## src/rtl/shift_seq_pkg.sv

```systemverilog
// Shared types and helpers for the shift sequencer controller and its datapath.
package shift_seq_pkg;

    typedef enum logic [1:0] {
        IDLE,
        LOAD,
        SHIFT,
        DONE
    } seq_state_t;

    // Width of a counter that must hold every value from 0 to w inclusive.
    function automatic int unsigned cnt_w(input int unsigned w);
        return $clog2(w + 1);
    endfunction

endpackage

```

## src/rtl/shift_chain.sv

```systemverilog
// Parallel-load shift register that shifts left on enable; the serial tap is the MSB.
module shift_chain #(
    parameter int unsigned W = 8
) (
    input  logic         clk,
    input  logic         reset,
    input  logic         load,
    input  logic [W-1:0] load_data,
    input  logic         shift,
    output logic         msb
);

    logic [W-1:0] shreg_q;
    logic [W-1:0] shreg_d;

    // Load wins over shift; the controller never requests both in one cycle.
    always_comb begin
        shreg_d = shreg_q;
        if (load) begin
            shreg_d = load_data;
        end else if (shift) begin
            shreg_d = {shreg_q[W-2:0], 1'b0};
        end
    end

    always_ff @(posedge clk) begin
        if (reset) begin
            shreg_q <= '0;
        end else begin
            shreg_q <= shreg_d;
        end
    end

    assign msb = shreg_q[W-1];

endmodule

```

## src/rtl/shift_seq_ctrl.sv

```systemverilog
// Serialises one W-bit word per valid/ready handshake, MSB first, one bit per shift_en strobe,
// with busy/done framing status and an abort path.
module shift_seq_ctrl
    import shift_seq_pkg::*;
#(
    parameter int unsigned W = 8
) (
    input  logic                  clk,
    input  logic                  reset,
    input  logic                  in_valid,
    input  logic [W-1:0]          in_data,
    output logic                  in_ready,
    input  logic                  shift_en,
    input  logic                  abort,
    output logic                  sout,
    output logic                  sout_valid,
    output logic                  busy,
    output logic                  done,
    output logic [cnt_w(W)-1:0]   bits_left
);

    localparam int unsigned CW = cnt_w(W);

    seq_state_t      state_q;
    seq_state_t      state_d;
    logic [CW-1:0]   cnt_q;
    logic [CW-1:0]   cnt_d;
    logic            sout_q;
    logic            sout_d;
    logic            sout_valid_q;
    logic            sout_valid_d;
    logic            done_q;
    logic            done_d;
    logic            chain_load;
    logic            chain_shift;
    logic            chain_msb;

    shift_chain #(
        .W (W)
    ) u_chain (
        .clk       (clk),
        .reset     (reset),
        .load      (chain_load),
        .load_data (in_data),
        .shift     (chain_shift),
        .msb       (chain_msb)
    );

    always_comb begin
        state_d      = state_q;
        cnt_d        = cnt_q;
        sout_d       = sout_q;
        sout_valid_d = 1'b0;
        done_d       = 1'b0;
        chain_load   = 1'b0;
        chain_shift  = 1'b0;

        unique case (state_q)
            IDLE: begin
                if (in_valid) begin
                    chain_load = 1'b1;
                    cnt_d      = CW'(W);
                    state_d    = LOAD;
                end
            end
            LOAD: begin
                // shift_en is deliberately ignored here so the first bit is never lost.
                if (abort) begin
                    cnt_d   = '0;
                    state_d = IDLE;
                end else begin
                    state_d = SHIFT;
                end
            end
            SHIFT: begin
                if (abort) begin
                    cnt_d   = '0;
                    state_d = IDLE;
                end else if (shift_en) begin
                    chain_shift  = 1'b1;
                    sout_d       = chain_msb;
                    sout_valid_d = 1'b1;
                    cnt_d        = cnt_q - 1'b1;
                    if (cnt_q == CW'(1)) begin
                        done_d  = 1'b1;
                        state_d = DONE;
                    end
                end
            end
            DONE: begin
                state_d = IDLE;
            end
            default: begin
                state_d = IDLE;
            end
        endcase
    end

    always_ff @(posedge clk) begin
        if (reset) begin
            state_q      <= IDLE;
            cnt_q        <= '0;
            sout_q       <= 1'b0;
            sout_valid_q <= 1'b0;
            done_q       <= 1'b0;
        end else begin
            state_q      <= state_d;
            cnt_q        <= cnt_d;
            sout_q       <= sout_d;
            sout_valid_q <= sout_valid_d;
            done_q       <= done_d;
        end
    end

    assign in_ready   = (state_q == IDLE);
    assign busy       = (state_q == LOAD) || (state_q == SHIFT);
    assign sout       = sout_q;
    assign sout_valid = sout_valid_q;
    assign done       = done_q;
    assign bits_left  = cnt_q;

    // A shift with an empty counter would wrap; the DONE transition must prevent it.
    a_no_wrap: assert property (@(posedge clk) disable iff (reset)
        (state_q == SHIFT) |-> (cnt_q != '0));

    a_done_in_done: assert property (@(posedge clk) disable iff (reset)
        done_q |-> (state_q == DONE));

endmodule

```

## config.mk

```make
export PLATFORM = asap7
export DESIGN_NAME = shift_seq_ctrl
export DESIGN_NICKNAME = d
export VERILOG_FILES = /design/src/rtl/shift_seq_pkg.sv /design/src/rtl/shift_chain.sv /design/src/rtl/shift_seq_ctrl.sv
export SDC_FILE = /design/constraint.sdc
export NUM_CORES = 1
export LEC_CHECK = 0
export ABC_AREA = 1
export BUFFER_PORTS_ARGS = -buffer_cell BUFx3_ASAP7_75t_R
export CORE_MARGIN = 1
export CORE_UTILIZATION = 50
export CORNER = WC
export CTS_CLUSTER_SIZE = 14
export DETAILED_ROUTE_END_ITERATION = 10
export PLACE_DENSITY = 0.77
export SETUP_SLACK_MARGIN = 5.0
export SYNTH_ARGS = -nofsm -noshare
export SYNTH_HDL_FRONTEND = slang
export SYNTH_SLANG_ARGS = --single-unit
```

## constraint.sdc

```tcl
# times in ps, capacitances in fF
create_clock -name clk -period 313 [get_ports clk]
set_input_delay 62.6 -clock clk [delete_from_list [all_inputs] [get_ports clk]]
set_output_delay 62.6 -clock clk [all_outputs]
set_load 1 [all_outputs]
```

== Yosys cells after proc, flatten, opt, wreduce, memory -nomap -nowiden ==
Index checks and enable logic that the tools add are counted.
Cells by class
  add/sub/neg operators: 1
  equal/unequal tests: 8
  mux-type cells: 19
  bitwise operators: 3
  reductions and logical operators: 8
Operators with widths (count)
  $mux 4: 4
  $mux 8: 2
  $pmux 4 s3: 1
  $mux 2: 5
  $pmux 2 s4: 1
  $mux 1: 6
  $ne 3x3->1 const B: 2
  $reduce_and 3->1: 2
  $eq 2x2->1 const B: 2
  $eq 4x1->1 const B: 1
  $ne 2x2->1 const B: 2
  $reduce_and 4->1: 1
  $reduce_or 4->1: 1
  $sub 4x1->4 const B: 1
  $not 1->1: 3
  $reduce_bool 3->1: 1
  $eq 2x1->1 const B: 1
  $logic_not 2->1: 1
  $reduce_bool 2->1: 1
  $logic_or 1x1->1: 1
Word-level totals
  bits in registers: 17
  input port bits: 13
  output and inout bits: 9
  word-level logic and storage cells: 45

== Longest topological paths before layout ==
Gate-level depths: netlist of run 1.
  depth in word-level cells: 5
  mapped depth: 7
  depth with buffers taken out: 6

== Hierarchy ==
From an unflattened synthesis of run 1, not the netlist that was laid out.
Second synthesis, totals
  cells, all modules: 129
  area, all modules: 16.038 sq um
Modules (own cells, without submodules)
  shift_seq_ctrl: instances 1, cells an instance 75, area an instance 9.054 sq um, sequential area each 2.624 sq um
  shift_chain: instances 1, cells an instance 54, area an instance 6.984 sq um, sequential area each 2.333 sq um

== Worst setup path before layout of run 1 ==
Ideal clock, no wire load.
  path kind: register -> register
  start: register state_q[0]
  end: register u_chain.shreg_q[3]
  library setup time: 30.0 ps
  arrival: 308.9 ps
  required time: 283.0 ps
  setup slack: -25.9 ps
  stages on the path, launching flop included: 5
  path buffers: 0
  clock period less this slack: 338.9 ps
  cell sequence: DFFHQNx1 > AND3x4 > AOI21x1 > AOI211x1 > NOR2x1
On the way
  cells in the longest elaborated chain, start to end: 3
  elaborated cells between the ends (all ways): 6
  those cells by class: eq/ne: 1; mux: 3; reduce/logical: 2
RTL lines
  start: declaration: line shift_seq_ctrl.sv:24  | seq_state_t state_q;
  start signal: assignment: line shift_seq_ctrl.sv:107  | state_q <= state_d;
  $eq 2x2->1 or $logic_not 2->1 (tied branches): line shift_seq_ctrl.sv:58  | unique case (state_q)
  $mux 1 (on tied branches)
  $reduce_bool 2->1 (no line) or $mux 8 (tied branches)
  end signal: assignment: line shift_chain.sv:30  | shreg_q <= shreg_d;
  end: declaration: line shift_chain.sv:13  | logic [W-1:0] shreg_q;
Several ways; a longest one is shown, not always the timed one.
A chain may end at the register's enable or synchronous reset.

== Worst setup path after layout of run 1 ==
  start: register state_q[1]
  end: output busy
On the way
  cells in the longest elaborated chain, start to end: 2
  elaborated cells between the ends (all ways): 3
  those cells by class: eq/ne: 2; reduce/logical: 1
RTL lines
  $eq 2x1->1 or $eq 2x2->1 (tied branches): line shift_seq_ctrl.sv:116  | assign busy = (state_q == LOAD) || (state_q == SHIFT);
  $logic_or 1x1->1 *: line shift_seq_ctrl.sv:116
  end: declaration: line shift_seq_ctrl.sv:17  | output logic busy,
Mark *: on every way between the ends. The rest lies on a longest branch, timed or not.

==> impl_metrics.csv, run 1 <==
group,metric,value,unit
floorplan,die_area,55.9,µm²
final_layout,finalNonFillerCells,197,
floorplan,num_rows,19,
cts,cts_tree,"done",
logic_synthesis,yosys-top-cells-area,"DFFHQNx1 (33%), AOI21x1 (10%), NAND2x1 (9.9%)",
logic_synthesis,synth_top_cell_area_share,33.0,%
logic_synthesis,synth_compound_area_share,27.2,%
cts,cts_buffers,3,
cts,cts.sink_count,17,
worst_setup_path,crit_fanout,2,
place,pre_cts_ws,-17.3,ps
power_and_ir_drop,power_density,6750,nW/µm²
worst_setup_path,reg2reg_depth,8,
final_layout,syn_to_final_growth,40.1,%
timing,setup_violations,14,
detailed_routing,drtAntennaViolNets,0,
logic_synthesis,synth_nets,129,
worst_setup_path,arrival,288,ps
detailed_routing,avgViaCountPerCell,5.60,
hold_path,min_path_type,"in2reg",
detailed_routing,vias,1104,
timing,worstMarginPinSlew,106,ps
detailed_routing,first_pass_iters,2,
timing,max-slew-margin-rel,67.0,%
worst_setup_path,reg2reg_slack,-28,ps
run_status,violations,"setup timing",
floorplan,die_h,7.48,µm
final_layout,final.fill_count,134,
power_and_ir_drop,finalPower,142,µW
logic_synthesis,syn_inst,116,
final_layout,multiInputGateArea,9.24,µm²
run,max_cap_violations,0,
floorplan,fp.dieW,7.48,µm
floorplan,fp.coreArea,27.7,µm²
cts,root_buffer,"BUFx2",
timing,layout_worst_path_cycle_share,112,%
detailed_routing,wl_per_cell,1.41,µm
logic_synthesis,synthFlopType,"DFFHQNx1",
cts,clkSlewWorstSetupHoldPaths,51,ps
floorplan,ios,22,
timing,clock_skew,5.30,ps
final_layout,num_antenna_cells,0,
grt,grt_max_degree,13,
grt,grt_use_total,6.45,%
timing,rsz0062_at_grt,"yes",
worst_setup_path,regToRegStartpoint,"state_q[1]",
detailed_routing,drt_iter0_markers,18,
worst_setup_path,path_class,"reg2out",
worst_setup_path,cp-startpoint,"state_q[1]",
cts,clkLatencyLatePin,67,ps
timing,holdWs,16.6,ps
logic_synthesis,synth_xor_area_share,1.07,%
cts,cts_hold_buf,0,
timing,drv_slew,0,
worst_setup_path,end_kind,"output pin",
timing,setup-tns-final,-223,ps
worst_setup_path,critPathMaxStageDelay,109,ps
place,placedCellCount,184,
logic_synthesis,netlist_top_cells_count,"DFFHQNx1 (17), NAND2x1 (17), AOI21x1 (13), INVx1 (13)",
timing,period_minus_slack,351,ps
logic_synthesis,synthSimpleGateAreaFrac,30.5,%
logic_synthesis,syn_area,15.0,µm²
grt,grt.overflow.total,0,
logic_synthesis,async_reset_ff_share,0,%
timing,max_freq,2850,MHz
worst_setup_path,slowest_stage,"DFFHQNx2",
detailed_routing,post-route-drc-count,0,
timing,hold_viol,0,
worst_setup_path,crit_chain,"BUFx6f -> XOR2x2 -> BUFx3",
logic_synthesis,yosysTopAreaCell,"DFFHQNx1",
detailed_routing,dr_wl_m3,130,µm
place,place.detailed.hpwl,204,µm
final_layout,drive_gt1_share,48.4,%
floorplan,initial_utilization,54.2,%
logic_synthesis,synth_sequential_area_ratio,33.0,%
worst_setup_path,crit_buf_inv,2,
run_status,status,"finished with violations",
detailed_routing,wl_m2,109,µm
final_layout,nets,173,
logic_synthesis,synth_seq_cells,17,
power_and_ir_drop,ir_drop,3.64,mV
place,gp_congestion,0.473,
grt,grt_pass1_wl,480,µm
logic_synthesis,postSynthAreaPerCell,0.129,µm²
final_layout,ff_latch_area,4.99,µm²
detailed_routing,dr_wl_m4,19,µm
cts,cts.htree.levels,1,
detailed_routing,wirelength,277,µm
worst_setup_path,endpoint,"busy",
grt,grt_pass1_vias,1115,
logic_synthesis,synth_fa_ha_area_share,0,%
worst_setup_path,cp.required,250,ps
worst_setup_path,critPathTopFamily,"flip-flops",
logic_synthesis,ys_types,28,
place,port_buffers,21,
logic_synthesis,synth_comb_area_leader,"simple AND/OR/NAND/NOR gates",
logic_synthesis,yosys_warnings,1,
worst_setup_path,reg2reg_to,"bits_left[1]",
worst_setup_path,critPathLaunchType,"register",
worst_setup_path,cp.depth,3,
timing,setup_ws,-38.1,ps
cts,clockBufferDepth,2,
power_and_ir_drop,p_leak,0.289,µW
-- logic make-up (layout without fill, tap and decap cells) --
family	after synthesis	count (layout)
DFF	17	17
AOI/OAI and AO/OA	35	36
and+or+nand+nor	42	42
buffers and inverters	21	63
xor gates and xnor gates	1	1
-- through the flow --
stage / util, % / area (µm²)
floorplan: - / 15.1
global placement: 67.9 / 18.8
detailed placement: 67.9 / 18.8
CTS: 74.4 / 20.6
global route: 75.9 / 21.0
finish: 75.9 / 21.0
-- routing by layer --
layer	share of wire [%]	up-vias	GRT usage (%)
M7	0	-	0
M6	0	0	0
M5	5.8	0	3.10
M4	6.9	16	1.45
M3	47	58	12.0
M2	39	569	15.0
M1	-	461	-
-- registers in the layout, summed over array words and instances (netlist names) --
name             cells
bits_left            4
done                 1
sout                 1
sout_valid           1
state_q              2
u_chain.shreg_q      8
-- worst min path at each step --
| stage | start | to | slack (ps) | depth (start not counted) |
|---|---|---|---|---|
| floorplan | in_data[1] | u_chain.shreg_q[1] | 73 | 2 |
| global placement | u_chain.shreg_q[7] | sout | 79 | 1 |
| detailed placement | u_chain.shreg_q[7] | sout | 79 | 1 |
| CTS | in_data[7] | u_chain.shreg_q[7] | 17 | 3 |
| global route | in_data[7] | u_chain.shreg_q[7] | 15 | 3 |
| finish | in_data[7] | u_chain.shreg_q[7] | 17 | 3 |
-- final cells by class --
| cell class | instances | area share (%) |
|---|---|---|
| timing repair buffer | 41 | 20.4 |
| tap | 38 | 5.27 |
| sequential | 17 | 23.7 |
| inverter | 18 | 4.65 |
| clock buffer | 4 | 2.01 |
| multi-input combinational | 79 | 44.0 |
-- worst reg2reg max path, delay by kind of cell (launching register included) --
kind | cells | stage delay, ps
flops | 1 | 109
buf+inv | 3 | 77
compound gates | 2 | 70
simple gates | 3 | 89
-- cells in the final DEF (no fill, tap or decap), types with 4 or more instances in the layout --
cell type,n
AND2x2,4
AOI21x1,14
BUFx2,9
BUFx3,23
BUFx6f,10
DFFHQNx1,15
INVx1,11
INVx2,5
NAND2x1,15
NOR2x1,8
OA21x2,6
OAI21x1,9
-- what timing repair did --
item / CTS / global route
resized for setup: 18 / 7
pin swaps: 14 / 12
setup buffers: 6 / 1
setup endpoints to repair: 17 / 20
cloned: 2 / 0
-- power by group --
group	switching, µW	leakage, µW	internal [µW]	total (µW)
clock network	16.9	0.00707	18.2	35.0
registers	2.38	0.0465	55.6	58.0
logic	24.2	0.235	24.5	48.9
total	43.4	0.289	98.2	142
Power figures use the tool's default switching activity.
==> inputs of run 2 (changes only) <==
RECOVER_POWER = 50   (was not set)
==> impl_metrics.csv, run 2 (synthesized netlist as in run 1, its figures left out) <==
group,metric,value,unit
cts,root_buffer,"BUFx2",
worst_setup_path,crit_chain,"BUFx6f -> XOR2x2 -> BUFx3",
final_layout,layout_commonest_cell,"BUFx3",
detailed_routing,post-route-drc-count,0,
timing,rsz0062_at_grt,"yes",
final_layout,num_antenna_cells,0,
final_layout,finalNonFillerCells,197,
timing,setup_ws,-38.1,ps
timing,layout_worst_path_cycle_share,112,%
hold_path,min_path_type,"in2reg",
cts,cts_buffers,3,
cts,cts.sink_count,17,
power_and_ir_drop,ir_drop,3.64,mV
final_layout,ff_latch_area,4.99,µm²
cts,clkSlewWorstSetupHoldPaths,51,ps
detailed_routing,wl_per_cell,1.41,µm
worst_setup_path,end_kind,"output pin",
worst_setup_path,crit_fanout,2,
floorplan,initial_utilization,54.2,%
cts,cts_tree,"done",
final_layout,top_register,"u_chain.shreg_q",
worst_setup_path,arrival,288,ps
worst_setup_path,critPathTopFamily,"flip-flops",
place,placedCellCount,184,
worst_setup_path,cp.depth,3,
final_layout,post-route-util,75.7,%
floorplan,num_rows,19,
grt,grt_pass1_wl,480,µm
run_status,status,"finished with violations",
grt,grt_pass1_vias,1115,
worst_setup_path,endpoint,"busy",
timing,max_freq,2850,MHz
final_layout,multiInputGateArea,9.24,µm²
place,pre_cts_ws,-17.3,ps
detailed_routing,drtAntennaViolNets,0,
floorplan,die_h,7.48,µm
timing,worstMarginPinSlew,106,ps
run_status,violations,"setup timing",
timing,period_minus_slack,351,ps
cts,clockBufferDepth,2,
timing,hold_viol,0,
worst_setup_path,cp-startpoint,"state_q[1]",
grt,grt.overflow.total,0,
worst_setup_path,critPathMaxStageDelay,109,ps
final_layout,fin_area,21.0,µm²
cts,cts.htree.levels,1,
worst_setup_path,crit_buf_inv,2,
worst_setup_path,reg2reg_slack,-28,ps
worst_setup_path,critPathLaunchType,"register",
power_and_ir_drop,p_leak,0.285,µW
grt,grtUsagem3,12.0,%
timing,max-slew-margin-rel,67.0,%
hold_path,whs_path_depth,3,
floorplan,fp.coreArea,27.7,µm²
detailed_routing,wirelength,277,µm
floorplan,die_area,55.9,µm²
timing,clock_skew,5.30,ps
worst_setup_path,reg2reg_to,"bits_left[1]",
final_layout,final.fill_count,136,
worst_setup_path,regToRegStartpoint,"state_q[1]",
grt,grt_use_total,6.45,%
final_layout,syn_to_final_growth,39.8,%
final_layout,final_cell_mix,"BUFx3 (20), NAND2x1 (15), DFFHQNx1 (15), AOI21x1 (14), BUFx2 (12)",
power_and_ir_drop,finalPower,142,µW
detailed_routing,avgViaCountPerCell,5.60,
timing,drv_slew,0,
place,placed_cell_area,18.8,µm²
floorplan,ios,22,
floorplan,fp.dieW,7.48,µm
detailed_routing,drt_iter0_markers,18,
power_and_ir_drop,power_density,6760,nW/µm²
grt,grt_use_m2,15.0,%
detailed_routing,first_pass_iters,2,
timing,setup_violations,14,
detailed_routing,vias,1104,
worst_setup_path,path_class,"reg2out",
worst_setup_path,slowest_stage,"DFFHQNx2",
grt,use_m4,1.45,%
place,place.detailed.hpwl,204,µm
grt,top_usage_layer,"M2",
grt,grt_max_degree,13,
place,gp_congestion,0.473,
final_layout,largest_register_ffs,8,
cts,clkLatencyLatePin,67,ps
place,port_buffers,21,
worst_setup_path,reg2reg_depth,8,
final_layout,drive_gt1_share,48.4,%
final_layout,nets,173,
run,max_cap_violations,0,
worst_setup_path,cp.required,250,ps
run 2: cell types whose count changed in the layout (fill, tap and decap cells not counted):
cell,previous run,this run
BUFx2,9,12
BUFx3,23,20
run 2: worst reg2reg max path: stages, from the launching register on:
cell	delay, ps
DFFHQNx2	109
BUFx6f	38
BUFx6f	27
INVx5	13
NAND3x2	22
OAI21x1	55
NOR2x2	41
NAND2x1	26
AOI21x1	16
run 2: repair_timing:
action,CTS,global route
hold buffers,0,0
setup buffers,6,1
setup endpoints to repair,17,20
pin swaps,14,12
gates cloned,2,0
gates resized for setup,18,7
run 2: worst min-delay path by stage:
stage	startpoint	endpoint	slack, ps
4_1_cts	in_data[7]	u_chain.shreg_q[7]	17
2_1_floorplan	in_data[1]	u_chain.shreg_q[1]	73
3_3_place_gp	u_chain.shreg_q[7]	sout	79
3_5_place_dp	u_chain.shreg_q[7]	sout	79
5_1_grt	in_data[7]	u_chain.shreg_q[7]	15
6_report	in_data[7]	u_chain.shreg_q[7]	17
run 2: area by class of cell:
cell class	count	share of cell area [%]
clock buffer	4	2.02
inverter	18	4.66
multi-input combinational	79	44.1
sequential	17	23.8
tap	38	5.28
timing repair buffer	41	20.2
run 2: per-layer routing:
layer	share of wire, %	vias to the layer above	wire length, µm
M7	0	-	0
M6	0	0	0
M5	5.8	0	16
M4	6.9	16	19
M3	47	58	130
M2	39	569	109
M1	-	461	-
run 2: where the power goes:
group	total (µW)	leakage, µW	switching [µW]	internal, µW
Clock	35.0	0.00707	16.9	18.2
Sequential	58.0	0.0465	2.38	55.6
Combinational	48.9	0.232	24.2	24.5
run 2: metrics by stage:
step / hold slack, ps / setup TNS, ps
finish: 16.6 / -223
CTS: 16.8 / -251
floorplan: 72.9 / -117
global route: 14.9 / -379
global placement: 78.7 / -116
detailed placement: 78.6 / -167
==> inputs of run 3 (changes only) <==
MAX_ROUTING_LAYER = M5   (was not set)
SKIP_LAST_GASP = 1   (was not set)
==> impl_metrics.csv, run 3 (synthesized netlist as in run 1, its figures left out) <==
group,metric,value,unit
run_status,status,"finished with violations",
run_status,violations,"setup timing",
power_and_ir_drop,finalPower,139,µW
final_layout,drive_gt1_share,48.4,%
cts,clockBufferDepth,2,
worst_setup_path,cp.required,250,ps
worst_setup_path,crit_chain,"BUFx6f -> XOR2x2 -> BUFx3",
grt,grt_use_total,8.03,%
timing,layout_worst_path_cycle_share,110,%
final_layout,num_antenna_cells,0,
grt,grt.overflow.total,0,
detailed_routing,wirelength,260,µm
final_layout,fin_area,20.5,µm²
final_layout,nets,175,
hold_path,whs_path_depth,3,
final_layout,final_cell_mix,"BUFx3 (24), BUFx2 (16), NAND2x1 (15), DFFHQNx1 (15), AOI21x1 (14)",
worst_setup_path,slowest_stage,"DFFHQNx2",
worst_setup_path,end_kind,"output pin",
detailed_routing,drt_iter0_markers,5,
worst_setup_path,critPathLaunchType,"register",
place,place.detailed.hpwl,202,µm
timing,setup_ws,-32.1,ps
worst_setup_path,reg2reg_slack,-27,ps
cts,cts.htree.levels,1,
cts,cts_buffers,3,
hold_path,min_path_type,"in2reg",
timing,clock_skew,5.93,ps
floorplan,initial_utilization,54.2,%
worst_setup_path,critPathMaxStageDelay,105,ps
cts,root_buffer,"BUFx2",
timing,setup-tns-final,-272,ps
power_and_ir_drop,p_leak,0.267,µW
final_layout,layout_commonest_cell,"BUFx3",
timing,max_freq,2900,MHz
timing,setup_violations,16,
power_and_ir_drop,power_density,6790,nW/µm²
cts,clkSlewWorstSetupHoldPaths,50,ps
floorplan,fp.coreArea,27.7,µm²
detailed_routing,wl_m2,107,µm
final_layout,largest_register_ffs,8,
place,gp_congestion,0.516,
power_and_ir_drop,ir_drop,4.28,mV
floorplan,ios,22,
final_layout,syn_to_final_growth,36.6,%
worst_setup_path,arrival,282,ps
cts,clkLatencyLatePin,67,ps
worst_setup_path,crit_fanout,2,
detailed_routing,first_pass_iters,2,
detailed_routing,dr_wl_m3,124,µm
final_layout,top_register,"u_chain.shreg_q",
cts,cts.sink_count,17,
detailed_routing,avgViaCountPerCell,5.50,
cts,cts_hold_buf,0,
worst_setup_path,reg2reg_depth,8,
timing,holdWs,17.5,ps
grt,grt_max_degree,13,
timing,worstMarginPinSlew,105,ps
detailed_routing,wl_per_cell,1.31,µm
timing,max-slew-margin-rel,67.1,%
detailed_routing,vias,1095,
timing,hold_viol,0,
worst_setup_path,path_class,"reg2out",
timing,rsz0062_at_grt,"yes",
floorplan,die_area,55.9,µm²
grt,grt_pass1_wl,463,µm
detailed_routing,post-route-drc-count,0,
worst_setup_path,regToRegStartpoint,"state_q[1]",
hold_path,hold_end,"u_chain.shreg_q[1]",
cts,cts_tree,"done",
timing,period_minus_slack,345,ps
place,placed_cell_area,18.8,µm²
timing,drv_slew,0,
hold_path,worstHoldStart,"in_data[1]",
floorplan,fp.dieW,7.48,µm
grt,grt_pass1_vias,1106,
run,max_cap_violations,0,
worst_setup_path,reg2reg_to,"state_q[0]",
floorplan,num_rows,19,
detailed_routing,dr_wl_m4,13,µm
floorplan,die_h,7.48,µm
place,port_buffers,21,
detailed_routing,drtAntennaViolNets,0,
==> run 3: cell count changes in the layout (fill, tap and decap cells not counted), sizes merged <==
| cell | delta |
|---|---|
| BUF | +2 |
==> run 3: critical path, delay by kind of cell, from the launching register on <==
kind                      cells  cell delay [ps]
xor gates and xnor gates      1               50
buffers and inverters         2               61
DFF                           1              105
==> run 3: metal layers <==
metal  vias up  track usage, %  part of all wire, %
M2         564            13.5                   41
M1         466               -                    -
M5           0            2.73                  5.8
M6           0               -                    0
M7           -               -                    0
M4          16            1.52                  5.0
M3          49            12.2                   48
==> run 3: how the worst max path moves through the flow <==
stage               cells after the start                  to       start
CTS                                     3                busy  state_q[1]
finish                                  3                busy  state_q[0]
floorplan                               4  u_chain.shreg_q[3]  state_q[0]
global route                            3                busy  state_q[1]
global placement                        4  u_chain.shreg_q[3]  state_q[0]
detailed placement                      5  u_chain.shreg_q[4]  state_q[1]
==> run 3: timing repair <==
item | in CTS | in global routing
setup endpoints to repair | 17 | 20
gates cloned | 1 | 0
hold endpoints to repair | 0 | 0
setup buffers | 8 | 2
pin swaps | 9 | 3
resized for setup | 8 | 3
==> run 3: area by class of cell <==
cell class	instances	area (µm²)
Multi-Input combinational cell	79	9.11
Sequential cell	17	4.99
Tap cell	38	1.11
Fill cell	150	7.20
Inverter	18	0.948
Timing Repair Buffer	43	3.92
Clock buffer	4	0.423
==> run 3: metrics by stage <==
step | instances | setup WS [ps] | utilization [%]
global placement | 184 | -16.5 | 67.9
finish | 199 | -32.1 | 74.0
global route | 199 | -40.6 | 74.0
detailed placement | 184 | -17.3 | 67.9
floorplan | 116 | -18.0 | -
CTS | 197 | -33.4 | 73.1
==> run 3: power breakdown <==
group          internal (µW)  switching [µW]  leakage, µW
sequential              55.6            2.20       0.0465
clock                   18.2            16.5      0.00707
combinational           23.2            23.2        0.213
